--- config.mk ---
export PLATFORM = ihp-sg13g2
export DESIGN_NAME = pipeline_hazard_ctrl_flat
export DESIGN_NICKNAME = d
export VERILOG_FILES = /design/src/rtl/pipeline_hazard_ctrl_pkg.sv /design/src/rtl/pipeline_hazard_ctrl_if.sv /design/src/rtl/pipeline_hazard_ctrl_forward_unit.sv /design/src/rtl/pipeline_hazard_ctrl.sv /design/src/flat_wrapper.sv
export SDC_FILE = /design/constraint.sdc
export NUM_CORES = 1
export LEC_CHECK = 0
export ABC_CLOCK_PERIOD_IN_PS = 1900
export BUFFER_PORTS_ARGS = -buffer_cell sg13g2_buf_2
export CAP_MARGIN = 20
export CORE_UTILIZATION = 41
export CTS_CLUSTER_DIAMETER = 50
export DETAILED_ROUTE_END_ITERATION = 12
export PLACE_DENSITY = 0.95
export SKIP_CTS_REPAIR_TIMING = 1
export SYNTH_ARGS = -nofsm -noshare
export SYNTH_HDL_FRONTEND = slang
export SYNTH_SLANG_ARGS = --single-unit
--- constraint.sdc ---
create_clock -name clk -period 1.9 [get_ports clk]
set_clock_uncertainty 0.05 [all_clocks]
set_input_delay 0 -clock clk [delete_from_list [all_inputs] [get_ports clk]]
set_output_delay 0 -clock clk [all_outputs]
set_load 0.05 [all_outputs]
--- src/rtl/pipeline_hazard_ctrl_pkg.sv ---
// Shared definitions for the pipeline hazard controller: FSM state codes,
// forwarding select codes and the register specifier width.
package pipeline_pkg;

   localparam int REG_ADDR_W = 5;
   localparam int LONG_CNT_W = 4;

   typedef enum logic [1:0] {
      HZ_RUN        = 2'd0,
      HZ_LOAD_STALL = 2'd1,
      HZ_LONG_BUSY  = 2'd2,
      HZ_FLUSH      = 2'd3
   } hz_state_t;

   typedef enum logic [1:0] {
      FWD_REG = 2'b00,
      FWD_WB  = 2'b01,
      FWD_MEM = 2'b10
   } fwd_sel_t;

endpackage

--- src/rtl/pipeline_hazard_ctrl_if.sv ---
// Bundle of pipeline-side signals seen by the hazard controller.
// master: the datapath/decoder side; slave: the hazard controller.
interface pipeline_hazard_ctrl_if
   import pipeline_pkg::*;
   #(parameter int CNT_W = 32);

   logic [REG_ADDR_W-1:0] id_rs, id_rt;
   logic                  id_uses_rs, id_uses_rt;
   logic [REG_ADDR_W-1:0] ex_rs, ex_rt, ex_rd;
   logic                  ex_reg_write, ex_mem_read, ex_long_op, ex_branch_taken;
   logic [REG_ADDR_W-1:0] mem_rd, wb_rd;
   logic                  mem_reg_write, wb_reg_write;

   logic                  pc_stall, ifid_stall, idex_hold, idex_bubble, ifid_flush;
   logic [1:0]            fwd_a, fwd_b, hz_state;
   logic [CNT_W-1:0]      stall_cnt, flush_cnt;

   modport master (
      output id_rs, id_rt, id_uses_rs, id_uses_rt, ex_rs, ex_rt, ex_rd,
             ex_reg_write, ex_mem_read, ex_long_op, ex_branch_taken,
             mem_rd, wb_rd, mem_reg_write, wb_reg_write,
      input  pc_stall, ifid_stall, idex_hold, idex_bubble, ifid_flush,
             fwd_a, fwd_b, hz_state, stall_cnt, flush_cnt
   );

   modport slave (
      input  id_rs, id_rt, id_uses_rs, id_uses_rt, ex_rs, ex_rt, ex_rd,
             ex_reg_write, ex_mem_read, ex_long_op, ex_branch_taken,
             mem_rd, wb_rd, mem_reg_write, wb_reg_write,
      output pc_stall, ifid_stall, idex_hold, idex_bubble, ifid_flush,
             fwd_a, fwd_b, hz_state, stall_cnt, flush_cnt
   );

endinterface

--- src/rtl/pipeline_hazard_ctrl_forward_unit.sv ---
// Combinational ALU operand bypass select for one source specifier.
// MEM result beats WB result; register 0 is never bypassed.
module forward_unit
   import pipeline_pkg::*;
(
   input  logic [REG_ADDR_W-1:0] i_src,
   input  logic [REG_ADDR_W-1:0] i_mem_rd,
   input  logic                  i_mem_reg_write,
   input  logic [REG_ADDR_W-1:0] i_wb_rd,
   input  logic                  i_wb_reg_write,
   output fwd_sel_t              o_sel
);

   // Pick the youngest in-flight producer of the source register.
   always_comb begin
      o_sel = FWD_REG;
      if (i_src != '0) begin
         if (i_mem_reg_write && (i_mem_rd == i_src))
            o_sel = FWD_MEM;
         else if (i_wb_reg_write && (i_wb_rd == i_src))
            o_sel = FWD_WB;
      end
   end

endmodule

--- src/rtl/pipeline_hazard_ctrl.sv ---
// Hazard controller for the 5-stage pipeline: load-use stall, long-latency
// EX sequencing, taken-branch squash and operand forwarding selects.
// Optional performance counters are built when HAZARD_PERF_CNT_EN is defined.
module pipeline_hazard_ctrl
   import pipeline_pkg::*;
#(
   parameter int LONG_OP_LAT = 4,
   parameter int CNT_W       = 32
)(
   input  logic                   clk,
   input  logic                   reset,
   pipeline_hazard_ctrl_if.slave  bus
);

   // Counter preload: the RUN issue cycle plus LONG_OP_LAT-1 busy cycles.
   localparam logic [LONG_CNT_W-1:0] LONG_LOAD = LONG_CNT_W'(LONG_OP_LAT - 2);

   hz_state_t             r_state, w_state_nxt;
   logic [LONG_CNT_W-1:0] r_cnt, w_cnt_nxt;
   logic                  w_load_use;
   logic                  w_pc_stall, w_idex_hold, w_idex_bubble, w_ifid_flush;
   fwd_sel_t              w_fwd_a, w_fwd_b;

   assign w_load_use = bus.ex_mem_read && (bus.ex_rd != '0) &&
                       ((bus.id_uses_rs && (bus.id_rs == bus.ex_rd)) ||
                        (bus.id_uses_rt && (bus.id_rt == bus.ex_rd)));

   forward_unit u_fwd_a (
      .i_src           (bus.ex_rs),
      .i_mem_rd        (bus.mem_rd),
      .i_mem_reg_write (bus.mem_reg_write),
      .i_wb_rd         (bus.wb_rd),
      .i_wb_reg_write  (bus.wb_reg_write),
      .o_sel           (w_fwd_a)
   );

   forward_unit u_fwd_b (
      .i_src           (bus.ex_rt),
      .i_mem_rd        (bus.mem_rd),
      .i_mem_reg_write (bus.mem_reg_write),
      .i_wb_rd         (bus.wb_rd),
      .i_wb_reg_write  (bus.wb_reg_write),
      .o_sel           (w_fwd_b)
   );

   // Hazard FSM state and long-op down-counter.
   always_ff @(posedge clk or negedge reset) begin
      if (!reset) begin
         r_state <= HZ_RUN;
         r_cnt   <= '0;
      end else begin
         r_state <= w_state_nxt;
         r_cnt   <= w_cnt_nxt;
      end
   end

   // Next state and pipeline controls; branch beats long op beats load-use.
   always_comb begin
      w_state_nxt   = r_state;
      w_cnt_nxt     = r_cnt;
      w_pc_stall    = 1'b0;
      w_idex_hold   = 1'b0;
      w_idex_bubble = 1'b0;
      w_ifid_flush  = 1'b0;
      case (r_state)
         HZ_RUN: begin
            if (bus.ex_branch_taken) begin
               w_ifid_flush  = 1'b1;
               w_idex_bubble = 1'b1;
               w_state_nxt   = HZ_FLUSH;
            end else if (bus.ex_long_op) begin
               w_pc_stall  = 1'b1;
               w_idex_hold = 1'b1;
               w_cnt_nxt   = LONG_LOAD;
               w_state_nxt = HZ_LONG_BUSY;
            end else if (w_load_use) begin
               w_pc_stall    = 1'b1;
               w_idex_bubble = 1'b1;
               w_state_nxt   = HZ_LOAD_STALL;
            end
         end
         HZ_LOAD_STALL: w_state_nxt = HZ_RUN;
         HZ_LONG_BUSY: begin
            w_pc_stall  = 1'b1;
            w_idex_hold = 1'b1;
            if (r_cnt == '0)
               w_state_nxt = HZ_RUN;
            else
               w_cnt_nxt = r_cnt - 1'b1;
         end
         HZ_FLUSH: w_state_nxt = HZ_RUN;
         default: begin
            w_state_nxt = HZ_RUN;
            w_cnt_nxt   = '0;
         end
      endcase
   end

   // Controls are forced quiet while reset is held, independent of the clock.
   assign bus.pc_stall    = reset & w_pc_stall;
   assign bus.ifid_stall  = reset & w_pc_stall;
   assign bus.idex_hold   = reset & w_idex_hold;
   assign bus.idex_bubble = reset & w_idex_bubble;
   assign bus.ifid_flush  = reset & w_ifid_flush;
   assign bus.fwd_a       = reset ? w_fwd_a : FWD_REG;
   assign bus.fwd_b       = reset ? w_fwd_b : FWD_REG;
   assign bus.hz_state    = r_state;

`ifdef HAZARD_PERF_CNT_EN
   logic [CNT_W-1:0] r_stall_cnt, r_flush_cnt;

   // Free-running stall/flush event counters, cleared only by reset.
   always_ff @(posedge clk or negedge reset) begin
      if (!reset) begin
         r_stall_cnt <= '0;
         r_flush_cnt <= '0;
      end else begin
         if (w_pc_stall)   r_stall_cnt <= r_stall_cnt + CNT_W'(1);
         if (w_ifid_flush) r_flush_cnt <= r_flush_cnt + CNT_W'(1);
      end
   end

   assign bus.stall_cnt = r_stall_cnt;
   assign bus.flush_cnt = r_flush_cnt;
`else
   assign bus.stall_cnt = '0;
   assign bus.flush_cnt = '0;
`endif

endmodule

--- src/flat_wrapper.sv ---
// flat-port wrapper written by rule: the top's interface ports become plain ports
module pipeline_hazard_ctrl_flat import pipeline_pkg::*;
#(
   parameter int LONG_OP_LAT = 4,
   parameter int CNT_W       = 32
)
  (clk, reset, bus_id_rs, bus_id_rt, bus_id_uses_rs, bus_id_uses_rt, bus_ex_rs, bus_ex_rt, bus_ex_rd, bus_ex_reg_write, bus_ex_mem_read, bus_ex_long_op, bus_ex_branch_taken, bus_mem_rd, bus_wb_rd, bus_mem_reg_write, bus_wb_reg_write, bus_pc_stall, bus_ifid_stall, bus_idex_hold, bus_idex_bubble, bus_ifid_flush, bus_fwd_a, bus_fwd_b, bus_hz_state, bus_stall_cnt, bus_flush_cnt);
  pipeline_hazard_ctrl_if #(.CNT_W(CNT_W)) bus_i ();
  input  logic clk;
  input  logic reset;
  input wire logic [$bits(bus_i.id_rs)-1:0] bus_id_rs;
  input wire logic [$bits(bus_i.id_rt)-1:0] bus_id_rt;
  input wire logic [$bits(bus_i.id_uses_rs)-1:0] bus_id_uses_rs;
  input wire logic [$bits(bus_i.id_uses_rt)-1:0] bus_id_uses_rt;
  input wire logic [$bits(bus_i.ex_rs)-1:0] bus_ex_rs;
  input wire logic [$bits(bus_i.ex_rt)-1:0] bus_ex_rt;
  input wire logic [$bits(bus_i.ex_rd)-1:0] bus_ex_rd;
  input wire logic [$bits(bus_i.ex_reg_write)-1:0] bus_ex_reg_write;
  input wire logic [$bits(bus_i.ex_mem_read)-1:0] bus_ex_mem_read;
  input wire logic [$bits(bus_i.ex_long_op)-1:0] bus_ex_long_op;
  input wire logic [$bits(bus_i.ex_branch_taken)-1:0] bus_ex_branch_taken;
  input wire logic [$bits(bus_i.mem_rd)-1:0] bus_mem_rd;
  input wire logic [$bits(bus_i.wb_rd)-1:0] bus_wb_rd;
  input wire logic [$bits(bus_i.mem_reg_write)-1:0] bus_mem_reg_write;
  input wire logic [$bits(bus_i.wb_reg_write)-1:0] bus_wb_reg_write;
  output wire logic [$bits(bus_i.pc_stall)-1:0] bus_pc_stall;
  output wire logic [$bits(bus_i.ifid_stall)-1:0] bus_ifid_stall;
  output wire logic [$bits(bus_i.idex_hold)-1:0] bus_idex_hold;
  output wire logic [$bits(bus_i.idex_bubble)-1:0] bus_idex_bubble;
  output wire logic [$bits(bus_i.ifid_flush)-1:0] bus_ifid_flush;
  output wire logic [$bits(bus_i.fwd_a)-1:0] bus_fwd_a;
  output wire logic [$bits(bus_i.fwd_b)-1:0] bus_fwd_b;
  output wire logic [$bits(bus_i.hz_state)-1:0] bus_hz_state;
  output wire logic [$bits(bus_i.stall_cnt)-1:0] bus_stall_cnt;
  output wire logic [$bits(bus_i.flush_cnt)-1:0] bus_flush_cnt;
  assign bus_i.id_rs = bus_id_rs;
  assign bus_i.id_rt = bus_id_rt;
  assign bus_i.id_uses_rs = bus_id_uses_rs;
  assign bus_i.id_uses_rt = bus_id_uses_rt;
  assign bus_i.ex_rs = bus_ex_rs;
  assign bus_i.ex_rt = bus_ex_rt;
  assign bus_i.ex_rd = bus_ex_rd;
  assign bus_i.ex_reg_write = bus_ex_reg_write;
  assign bus_i.ex_mem_read = bus_ex_mem_read;
  assign bus_i.ex_long_op = bus_ex_long_op;
  assign bus_i.ex_branch_taken = bus_ex_branch_taken;
  assign bus_i.mem_rd = bus_mem_rd;
  assign bus_i.wb_rd = bus_wb_rd;
  assign bus_i.mem_reg_write = bus_mem_reg_write;
  assign bus_i.wb_reg_write = bus_wb_reg_write;
  assign bus_pc_stall = bus_i.pc_stall;
  assign bus_ifid_stall = bus_i.ifid_stall;
  assign bus_idex_hold = bus_i.idex_hold;
  assign bus_idex_bubble = bus_i.idex_bubble;
  assign bus_ifid_flush = bus_i.ifid_flush;
  assign bus_fwd_a = bus_i.fwd_a;
  assign bus_fwd_b = bus_i.fwd_b;
  assign bus_hz_state = bus_i.hz_state;
  assign bus_stall_cnt = bus_i.stall_cnt;
  assign bus_flush_cnt = bus_i.flush_cnt;
  pipeline_hazard_ctrl #(.LONG_OP_LAT(LONG_OP_LAT), .CNT_W(CNT_W)) u_core (.clk(clk), .reset(reset), .bus(bus_i));
endmodule
Word level (Yosys, flattened, before mapping)
Cells that the tools add are included.
{ "classes": {"n_addsub": 1, "n_eq_ne": 14, "n_mux": 29, "bitwise": 4, "reduce_logical": 18} }
{ "ops": {"columns": ["cell", "count"], "rows": [
  ["$eq 5x5->1", 6],
  ["$mux 2", 10],
  ["$reduce_bool 5->1", 3],
  ["$mux 1", 12],
  ["$mux 4", 3],
  ["$logic_and 1x1->1", 8],
  ["$pmux 4 s2", 1],
  ["$ne 2x2->1 const B", 3],
  ["$pmux 2 s3", 1],
  ["$and 1x1->1", 4],
  ["$eq 2x2->1 const B", 2],
  ["$logic_not 4->1", 1],
  ["$ne 4x3->1 const B", 1],
  ["$pmux 1 s2", 2],
  ["$reduce_and 4->1", 1],
  ["$sub 4x1->4 const B", 1],
  ["$eq 2x1->1 const B", 1],
  ["$logic_not 2->1", 1],
  ["$ne 2x1->1 const B", 1],
  ["$reduce_and 2->1", 1],
  ["$reduce_bool 2->1", 1],
  ["$reduce_or 2->1", 1],
  ["$logic_or 1x1->1", 1]
]} }
{ "totals": {"reg_bits": 6, "in_bits": 45, "out_inout_bits": 75, "word_cells": 68} }

Depth between registers and ports, before layout
Gate-level depths: netlist (run 1).
{ "depth": {"depth_word": 9, "ltp_mapped": 5, "depth_no_buf": 4} }

Hierarchy
A second synthesis (run 1) with hierarchy kept.
{ "hier_totals": {"hier_cells": 166, "hier_area_um2": 1872.4} }
{ "modules_own_cells": {"columns": ["module", "instances", "cells_per_inst", "area_each_um2", "seq_area_each_um2"], "rows": [
  ["pipeline_hazard_ctrl", 1, 130, 1397.1, 293.9],
  ["forward_unit", 2, 18, 237.7, 0.0]
]} }

Least setup slack after synthesis (run 1)
OpenSTA, ideal clock, no wires.
{ "synth_timing": {"kind": "reg2out", "startpoint": "reg u_core.r_state[0], in the netlist u_core.bus.hz_state[0]", "endpoint": "out bus_pc_stall", "arrival_time_ns": 1.284, "required_time_ns": 1.850, "setup_slack_ns": 0.566, "path_stages_with_launch": 6, "n_path_buf": 1, "path_cell_list": "dfrbpq_1 nand2b_1 inv_1 nand3b_1 o21ai_1 buf_1"} }
{ "synth_between": {"elab_chain_cells": 3, "elab_cells_between_ends": 4, "classes_between": "eq/ne (1); mux (1); bitwise (1); reduce/logical (1)"} }
{ "synth_rtl": {"columns": ["element", "line_no", "source"], "rows": [
  ["start: declaration", "pipeline_hazard_ctrl.sv:18", "hz_state_t r_state, w_state_nxt;"],
  ["start signal: assignment", "pipeline_hazard_ctrl.sv:52", "r_state <= w_state_nxt;"],
  ["$eq 2x2->1 / $logic_not 2->1 (equally long branches)", "pipeline_hazard_ctrl.sv:65", "case (r_state)"],
  ["$pmux 1 s2 (*)", "pipeline_hazard_ctrl.sv:65", null],
  ["$and 1x1->1 (*)", null, null],
  ["end: declaration", "flat_wrapper.sv:26", "output wire logic [$bits(bus_i.pc_stall)-1:0] bus_pc_stall;"]
]} }
Every way passes the cells marked *; elsewhere a longest branch is shown, timed or not.

Final worst setup path (run 1)
{ "layout_timing": {"startpoint": "reg u_core.r_cnt[0]", "endpoint": "reg u_core.r_cnt[1]"} }
{ "layout_between": {"elab_chain_cells": 3, "elab_cells_between_ends": 6, "classes_between": "add/sub (1); eq/ne (1); mux (2); reduce/logical (2)"} }
{ "layout_rtl": {"columns": ["element", "line_no", "source"], "rows": [
  ["start: declaration", "pipeline_hazard_ctrl.sv:19", "logic [LONG_CNT_W-1:0] r_cnt, w_cnt_nxt;"],
  ["start signal: assignment", "pipeline_hazard_ctrl.sv:53", "r_cnt <= w_cnt_nxt;"],
  ["$sub 4x1->4 / $logic_not 4->1 (equally long branches)", "pipeline_hazard_ctrl.sv:89, pipeline_hazard_ctrl.sv:86", null],
  ["$mux 4 / $ne 2x2->1 (equally long branches)", null, null],
  ["$pmux 4 s2 / $reduce_and 4->1 (equally long branches)", null, null]
]} }
Several ways; a longest one is shown, not always the timed one. The select of a mux whose other input is x is not followed.
A chain may end at the register's enable or synchronous reset.

==> impl_summary.txt, run 1 <==
----------------------------------------------------
[Flow run]
  Maximum capacitance violations ... 0

[Detailed routing]
  Total length of routed Metal4 wires ... 5 µm
  Drt total wl ... 4.97 mm
  Routed vias/inst ... 4.19
  Drt first pass iters ... 4
  Wirelength per Cell ... 22.6 µm
  Routed via count ... 921
  Count of nets left with antenna violations after detail routing ... 0
  Detail Route Metal3 WL ... 2.02 mm
  Routed length on Metal2 ... 2.94 mm
  Number of DRC markers in iteration 0 ... 56
  Residual DRC ... 0

[Synth]
  Number of warning messages in the yosys log ... 1
  Number of different library cells in the post-synthesis netlist ... 23
  Average instance area after synthesis ... 11.0 µm²
  Sequential cell area fraction in the yosys report ... 16.3%
  Cell type with the largest total area after synthesis ... buf_1
  Mapped Area ... 1800 µm²
  Number of instances in the synthesized netlist ... 164
  Synth Register Bits ... 6
  Top cell type's share of synthesized area ... 26.2%
  Top cells by area in the synthesized netlist ... buf_1 26%, dfrbpq_1 16%, xor2_1 16%

[STA]
  RSZ-0062 raised after global routing ... no
  Hold Violations, Final ... 0
  Final max-slew violation count ... 0
  Achievable Freq ... 995 MHz
  Total negative slack for setup checks ... 0 ns
  Final setup violating endpoints ... 0
  Share of the cycle needed by the critical path after routing ... 52.9%
  Pins over their fanout limit ... 0
  Rel. slew slack ... 92.2%
  Worst Max-Slew Pin Slew ... 0.197 ns
  Worst path setup slack after routing ... 0.895 ns
  Post-layout minimum cycle time ... 1.01 ns

[Finish]
  Number of nets in the finished design ... 267
  Design area ... 2310 µm²
  Leading cell type in the layout, fill and taps excluded ... tielo
  Layout Cells excl Fill ... 220
  Antenna cells ... 0
  Fraction of final layout cells with drive strength greater than 1 ... 26.4%
  Most frequent cells in the layout ... 64 x tielo, 57 x buf_2, 20 x xor2_1
  Area growth from synthesis to layout ... 28.4%
  Count of fill cells added during filler insertion ... 259

[Global route]
  Top Usage Layer GRT ... Metal2
  Number of antenna violations at the first check in global routing ... 0
  GR Overflow Total ... 0
  Metal2 capacity usage during global routing ... 17.0%
  All-Layer GR Usage ... 6.41%
  Via count of the first global-routing pass ... 979
  Metal3 track demand over resource ... 9.64%
  Pin count of the biggest net entering global routing ... 8
  Fraction of Metal4 tracks used by global routing ... 0%
  First-pass GRT wire length ... 7.07 mm

[Clock tree]
  TritonCTS clock tree ... done
  H-Tree Depth ... 1
  Number of clock sinks ... 6
  Clock Tree Root ... buf_2
  Clock Latency Late Sink ... 0.14 ns
  Clk buf depth ... 2
  Clock-pin transition on the worst setup and hold timing paths ... 0.04 ns
  Total CTS buffers ... 3

[Setup path]
  Worst reg-to-reg setup slack ... 0.89 ns
  Critical path fanouts, max ... 6
  Worst path required time ... 1.88 ns
  Element type at the critical path start ... flop
  Start-to-end type of the worst setup path ... reg -> reg
  Critical Path End Type ... flop
  Data arrival time at the worst-slack endpoint ... 0.98 ns

[Outcome]
  Run status ... completed

[Die]
  IO Pins ... 120
  Die Span Y ... 101 µm
  Starting density of the core ... 42.6%
  Die Span X ... 101 µm
  Number of placement rows ... 17
  Number of tap instances ... 0
  Area of the placeable core ... 4230 µm²
  Die area ... 10200 µm²

[Power and ir drop]
  Worst IR drop on VDD ... 1540 µV
  Clock share of power ... 7.7%
  Power share of the sequential group ... 32.9%
  Power density over the cells ... 331 nW/µm²
  Total net switching power ... 0.000372 W
  Internal portion of total power ... 0.000393 W
  Logic pwr share ... 59.4%
  Leakage power summed over all cells ... 128 nW
  Fraction of power spent switching nets ... 48.6%

[Placement]
  RD Place Congestion ... 0.604
  Placed Area ... 2280 µm²
  Minimum setup slack after placement ... 0.925 ns
  HPWL after detailed placement ... 4.56 mm
  Number of input and output port buffers inserted ... 54
  Cell count after placement ... 217

[Hold path]
  Min-delay worst type ... in -> reg

----------------------------------------------------
Yosys cell counts, drive strengths merged:
cell type	count
buf	65
and3	4
nand4	2
a22oi	2
nand3b	3
nand2	7
or4	1
xor2	20
nor3	2
mux2	1
dfrbpq	6
a21oi	3
nand2b	6
xnor2	10
o21ai	7
tielo	1
nor4	8
nor2b	4
nand3	1
and2	2
inv	5
nor2	4
state kept, by name, summed over array words and instances (netlist names):
signal               cells
u_core.r_cnt             4
u_core.bus.hz_state      2
metrics by stage:
stage | total power [W] | hold WS [ns] | utilization [%]
2_1_floorplan | 0.000621 | 0.0456 | -
3_3_place_gp | 0.000687 | 0.148 | 54.0
3_5_place_dp | 0.000699 | 0.162 | 54.0
4_1_cts | 0.000760 | 0.00854 | 54.6
5_1_grt | 0.000815 | 0.0203 | 54.6
6_report | 0.000765 | 0.0203 | 54.6
power groups by stage:
| stage | Combinational [W] | Clock (W) | Sequential, W |
|---|---|---|---|
| 3_5_place_dp | 0.000446 | 0 | 0.000253 |
| 4_1_cts | 0.000448 | 0.0000607 | 0.000251 |
| 5_1_grt | 0.000492 | 0.0000669 | 0.000255 |
| 6_report | 0.000454 | 0.0000586 | 0.000252 |
| 2_1_floorplan | 0.000345 | 0 | 0.000275 |
| 3_3_place_gp | 0.000436 | 0 | 0.000251 |
path summary, 6_finish.rpt:
| kind | startpoint | endpoint | cells after the start |
|---|---|---|---|
| max | u_core.r_cnt[0] | u_core.r_cnt[1] | 4 |
| min | bus_ex_branch_taken | u_core.bus.hz_state[0] | 3 |
| max reg2reg | u_core.r_cnt[0] | u_core.r_cnt[1] | 4 |
| min reg2reg | u_core.r_cnt[3] | u_core.r_cnt[3] | 1 |
| max in group asynchronous | reset | u_core.r_cnt[2] | 2 |
| min in group asynchronous | reset | u_core.bus.hz_state[1] | 2 |
per-layer routing:
layer / share of wire (%) / vias up
Metal3: 41 / 2
Metal2: 59 / 394
Metal1: - / 525
Metal5: 0 / -
Metal4: 0.10 / 0
critical path, cell delays in order (launching register included):
cell and delay, ns:
dfrbpq_1 0.21, or4_1 0.24, a22oi_1 0.19, a21oi_1 0.08
mux2_1 0.12
logic make-up after synthesis:
logic type	Yosys count	synth area share [%]
compound gates	12	6.25
xor+xnor	30	24.2
buf+inv	70	27.8
flops	6	16.3
mux	1	1.01
other cells	1	0.404
simple gates	44	24.0
layout make-up:
type	count	area (µm²)	share of cell area, %
clock buffer	3	27.2	1.18
inverter	5	27.2	1.18
multi-input combinational	87	998	43.2
sequential	6	294	12.7
tie	64	464	20.1
timing repair buffer	55	497	21.5
(Power assumes the default switching activity.)
==> run 2, diff against run 1 <==
Settings changed: ABC_CLOCK_PERIOD_IN_PS 1900 to 950, CORE_UTILIZATION 41 to 38, PLACE_DENSITY 0.95 to 0.92.
Clock period 1.9 ns to 0.95 ns, I/O delays scaled along.
==> impl_summary.txt, run 2 (synthesis results as in run 1) <==
----------------------------------------------------
[Outcome]
  Run status ... finished with violations
  Failing checks ... setup timing

[Finish]
  Fraction of final layout cells with drive strength greater than 1 ... 28.3%
  Leading cell type in the layout, fill and taps excluded ... tielo
  Number of nets in the finished design ... 273
  Antenna cells ... 0
  Design area ... 2380 µm²
  Number of flip-flops under the largest register name ... 4
  Area growth from synthesis to layout ... 32.6%
  Most frequent cells in the layout ... 64 x tielo, 55 x buf_2, 20 x xor2_1
  Register with the most flip-flops ... u_core.r_cnt
  Count of fill cells added during filler insertion ... 268
  Area used by multi-input combinational logic ... 1010 µm²
  Seq. cell area ... 298 µm²

[STA]
  Final setup violating endpoints ... 1
  Hold Violations, Final ... 0
  Final max-slew violation count ... 0
  Final hold slack ... 0.0155 ns
  Total negative slack for setup checks ... -0.00531 ns
  Share of the cycle needed by the critical path after routing ... 101%
  RSZ-0062 raised after global routing ... yes
  Worst path setup slack after routing ... -0.00531 ns
  Worst Max-Slew Pin Slew ... 0.183 ns
  Achievable Freq ... 1050 MHz
  Post-layout minimum cycle time ... 0.955 ns
  Rel. slew slack ... 92.7%
  Pins over their fanout limit ... 0

[Die]
  Die Span Y ... 104 µm
  Die area ... 10800 µm²
  Starting density of the core ... 41.1%
  Number of tap instances ... 0
  Area of the placeable core ... 4380 µm²
  Die Span X ... 104 µm
  IO Pins ... 120
  Number of placement rows ... 17

[Setup path]
  Data arrival time at the worst-slack endpoint ... 0.91 ns
  Worst path required time ... 0.90 ns
  Element type at the critical path start ... flop
  Critical path fanouts, max ... 4
  Count of cells along the worst register-to-register path ... 4
  Critical Path End Type ... output port
  Start-to-end type of the worst setup path ... reg -> out
  Launch point of the worst path ... u_core.bus.hz_state[0]
  Launching point of the worst reg2reg path ... u_core.r_cnt[0]

[Global route]
  Via count of the first global-routing pass ... 1000
  GR Overflow Total ... 0
  All-Layer GR Usage ... 6.21%
  Top Usage Layer GRT ... Metal2
  Number of antenna violations at the first check in global routing ... 0
  Metal2 capacity usage during global routing ... 16.5%
  Pin count of the biggest net entering global routing ... 8
  Fraction of Metal4 tracks used by global routing ... 0%
  First-pass GRT wire length ... 7.18 mm
  Metal3 track demand over resource ... 9.26%

[Power and ir drop]
  Worst IR drop on VDD ... 3540 µV
  Leakage power summed over all cells ... 134 nW
  Total Power ... 0.00161 W
  Power density over the cells ... 675 nW/µm²

[Flow run]
  Maximum capacitance violations ... 0

[Detailed routing]
  Residual DRC ... 0
  Drt first pass iters ... 4
  Number of DRC markers in iteration 0 ... 54
  Wirelength per Cell ... 22.9 µm
  Drt total wl ... 5.18 mm
  Routed via count ... 951
  Routed vias/inst ... 4.21
  Count of nets left with antenna violations after detail routing ... 0

[Placement]
  Number of input and output port buffers inserted ... 54
  RD Place Congestion ... 0.591
  HPWL after detailed placement ... 4.76 mm
  Minimum setup slack after placement ... 0.0374 ns
  Placed Area ... 2310 µm²

[Hold path]
  Start point of the worst hold path ... bus_ex_branch_taken
  Min-delay worst type ... in -> reg
  WHS Path Cells ... 3

[Clock tree]
  Clock-pin transition on the worst setup and hold timing paths ... 0.03 ns
  Clk buf depth ... 2
  Clock Tree Root ... buf_2
  Total CTS buffers ... 3
  Clock Latency Late Sink ... 0.14 ns
  TritonCTS clock tree ... done
  H-Tree Depth ... 1
  Number of clock sinks ... 6

----------------------------------------------------
run 2: changes by cell type in the layout (fill, tap and decap cells not counted), moves of 2 or more:
cell / before / now
buf_4: 0 / 3
dfrbpq_2: 0 / 2
buf_1: 1 / 6
dfrbpq_1: 6 / 4
buf_2: 57 / 55
run 2: path summary, 6_finish.rpt:
path / endpoint / slack, ns
worst max-delay path: bus_idex_bubble / -0.005
worst max register to register: u_core.r_cnt[1] / 0.03
worst min register to register: u_core.r_cnt[3] / 0.24
worst min-delay path: u_core.bus.hz_state[0] / 0.02
min in group asynchronous: u_core.bus.hz_state[1] / 0.22
max in group asynchronous: u_core.r_cnt[1] / 0.61
run 2: metrics by stage:
step                util (%)  instances
global route            54.4        226
CTS                     53.3        223
floorplan                  -        227
global placement        52.7        220
finish                  54.4        226
detailed placement      52.7        220
run 2: area by class of cell:
cell class / count / share of cell area [%]
inverters: 5 / 1.22
tie cells: 64 / 19.5
repair buffers: 61 / 23.4
multi-input cells: 87 / 42.2
flip-flops and latches: 6 / 12.5
clock buffers: 3 / 1.14
run 2: layer usage:
layer   share of wire [%]  vias up  routed length, µm
Metal5               0.29        -                 15
Metal1                  -      535                  -
Metal3                 39       22               2030
Metal2                 59      392               3080
Metal4               0.95        2                 49
run 2: critical path, cell delays in order (launching register included):
cell and delay, ns:
dfrbpq_2 0.19, nand2b_2 0.12, nor2_2 0.07, nand3b_1 0.10, o21ai_1 0.12, buf_4 0.16
run 2: power by group:
group | internal, W | total, W | switching, W
clock | 0.0000618 | 0.000114 | 0.0000518
combinational | 0.000331 | 0.00100 | 0.000671
sequential | 0.000458 | 0.000493 | 0.0000346
==> run 3, diff against run 2 <==
Settings changed: REMOVE_ABC_BUFFERS set to 1.
==> impl_summary.txt, run 3 (synthesis results as in run 1) <==
----------------------------------------------------
[STA]
  Achievable Freq ... 1020 MHz
  RSZ-0062 raised after global routing ... yes
  Total negative slack for setup checks ... -0.0526 ns
  Worst Max-Slew Pin Slew ... 0.176 ns
  Worst path setup slack after routing ... -0.0278 ns
  Rel. slew slack ... 93.0%
  Share of the cycle needed by the critical path after routing ... 103%
  Final max-slew violation count ... 0
  Final setup violating endpoints ... 2
  Pins over their fanout limit ... 0
  Hold Violations, Final ... 0
  Post-layout minimum cycle time ... 0.978 ns

[Finish]
  Number of nets in the finished design ... 272
  Leading cell type in the layout, fill and taps excluded ... tielo
  Area growth from synthesis to layout ... 32.7%
  Fraction of final layout cells with drive strength greater than 1 ... 28.4%
  Most frequent cells in the layout ... 64 x tielo, 55 x buf_2, 20 x xor2_1
  Antenna cells ... 0
  Number of flip-flops under the largest register name ... 4
  Register with the most flip-flops ... u_core.r_cnt

[Power and ir drop]
  Internal portion of total power ... 0.000844 W
  Total net switching power ... 0.000765 W
  Leakage power summed over all cells ... 133 nW
  Power share of the sequential group ... 30.8%
  Worst IR drop on VDD ... 2650 µV
  Total Power ... 0.00161 W
  Clock share of power ... 7.1%
  Fraction of power spent switching nets ... 47.6%
  Logic pwr share ... 62.1%
  Power density over the cells ... 675 nW/µm²

[Hold path]
  WHS Path Cells ... 3
  Hold endpoint ... u_core.bus.hz_state[0]
  Min-delay worst type ... in -> reg
  Start point of the worst hold path ... bus_ex_branch_taken

[Setup path]
  Critical Path End Type ... output port
  Worst reg-to-reg setup slack ... 0.03 ns
  Launching point of the worst reg2reg path ... u_core.r_cnt[3]
  Critical path fanouts, max ... 3
  Data arrival time at the worst-slack endpoint ... 0.93 ns
  Start-to-end type of the worst setup path ... reg -> out
  Element type at the critical path start ... flop
  Launch point of the worst path ... u_core.bus.hz_state[0]
  Worst path required time ... 0.90 ns
  Count of cells along the worst register-to-register path ... 4
  Capture instance of the worst register-to-register path ... u_core.r_cnt[1]

[Detailed routing]
  Routed via count ... 940
  Routed vias/inst ... 4.18
  Wirelength per Cell ... 23.1 µm
  Drt total wl ... 5.19 mm
  Count of nets left with antenna violations after detail routing ... 0
  Drt first pass iters ... 4
  Number of DRC markers in iteration 0 ... 29
  Residual DRC ... 0

[Clock tree]
  Total CTS buffers ... 3
  Clock Tree Root ... buf_2
  Number of clock sinks ... 6
  H-Tree Depth ... 1
  Clock-pin transition on the worst setup and hold timing paths ... 0.03 ns
  TritonCTS clock tree ... done
  Clock Latency Late Sink ... 0.14 ns
  Clk buf depth ... 2

[Die]
  Die Span X ... 104 µm
  Starting density of the core ... 41.1%
  Number of placement rows ... 17
  Area of the placeable core ... 4380 µm²
  IO Pins ... 120
  Die Span Y ... 104 µm
  Number of tap instances ... 0
  Die area ... 10800 µm²

[Global route]
  First-pass GRT wire length ... 7.24 mm
  GR Overflow Total ... 0
  Number of antenna violations at the first check in global routing ... 0
  Pin count of the biggest net entering global routing ... 7
  Via count of the first global-routing pass ... 1026
  All-Layer GR Usage ... 6.24%

[Placement]
  RD Place Congestion ... 0.586
  Number of input and output port buffers inserted ... 54
  HPWL after detailed placement ... 4.68 mm

[Outcome]
  Run status ... finished with violations
  Failing checks ... setup timing

[Flow run]
  Maximum capacitance violations ... 0

----------------------------------------------------
## run 3: changes by cell type in the layout (fill, tap and decap cells not counted), sizes merged
| cell | delta |
|---|---|
| buf | -1 |
## run 3: area by class of cell
class	instances	area (µm²)
clock buffers	3	27.2
fillers	270	1990
inverters	5	27.2
multi-input cells	87	1020
flip-flops and latches	6	298
tie cells	64	464
repair buffers	60	552
## run 3: how the worst max path moves through the flow
stage / endpoint / depth (start not counted)
6_report: bus_pc_stall / 5
3_5_place_dp: u_core.r_cnt[1] / 4
3_3_place_gp: u_core.r_cnt[1] / 4
2_1_floorplan: bus_ifid_stall / 4
5_1_grt: bus_pc_stall / 5
4_1_cts: bus_idex_bubble / 5
## run 3: power groups by stage
stage	Sequential [W]	Combinational, W	Clock [W]
6_report	0.000495	0.00100	0.000114
5_1_grt	0.000501	0.00107	0.000130
4_1_cts	0.000490	0.000936	0.000118
3_5_place_dp	0.000497	0.000927	0
3_3_place_gp	0.000492	0.000909	0
2_1_floorplan	0.000551	0.000634	0
## run 3: per-stage QoR
| step | std cells | setup WS (ns) | hold slack, ns | utilization (%) | area [µm²] |
|---|---|---|---|---|---|
| global route | 225 | -0.0983 | 0.0319 | 54.5 | 2390 |
| global placement | 220 | 0.0463 | 0.152 | 52.6 | 2300 |
| finish | 225 | -0.0278 | 0.0116 | 54.5 | 2390 |
| CTS | 223 | -0.00603 | 0.00450 | 53.2 | 2330 |
| floorplan | 162 | -0.404 | 0.0456 | - | 1780 |
| detailed placement | 220 | 0.0345 | 0.155 | 52.6 | 2300 |
## run 3: layer usage
metal,track usage (%),up-vias,wire length (µm)
Metal5,0,-,0
Metal4,0.181,0,105
Metal3,8.96,18,1980
Metal2,16.9,389,3100
Metal1,-,533,-
## run 3: critical path, stage by stage (launching register included)
cell	delay (ns)
dfrbpq_2	0.19
nand2b_2	0.12
inv_1	0.07
nand3b_1	0.09
o21ai_1	0.15
buf_4	0.18
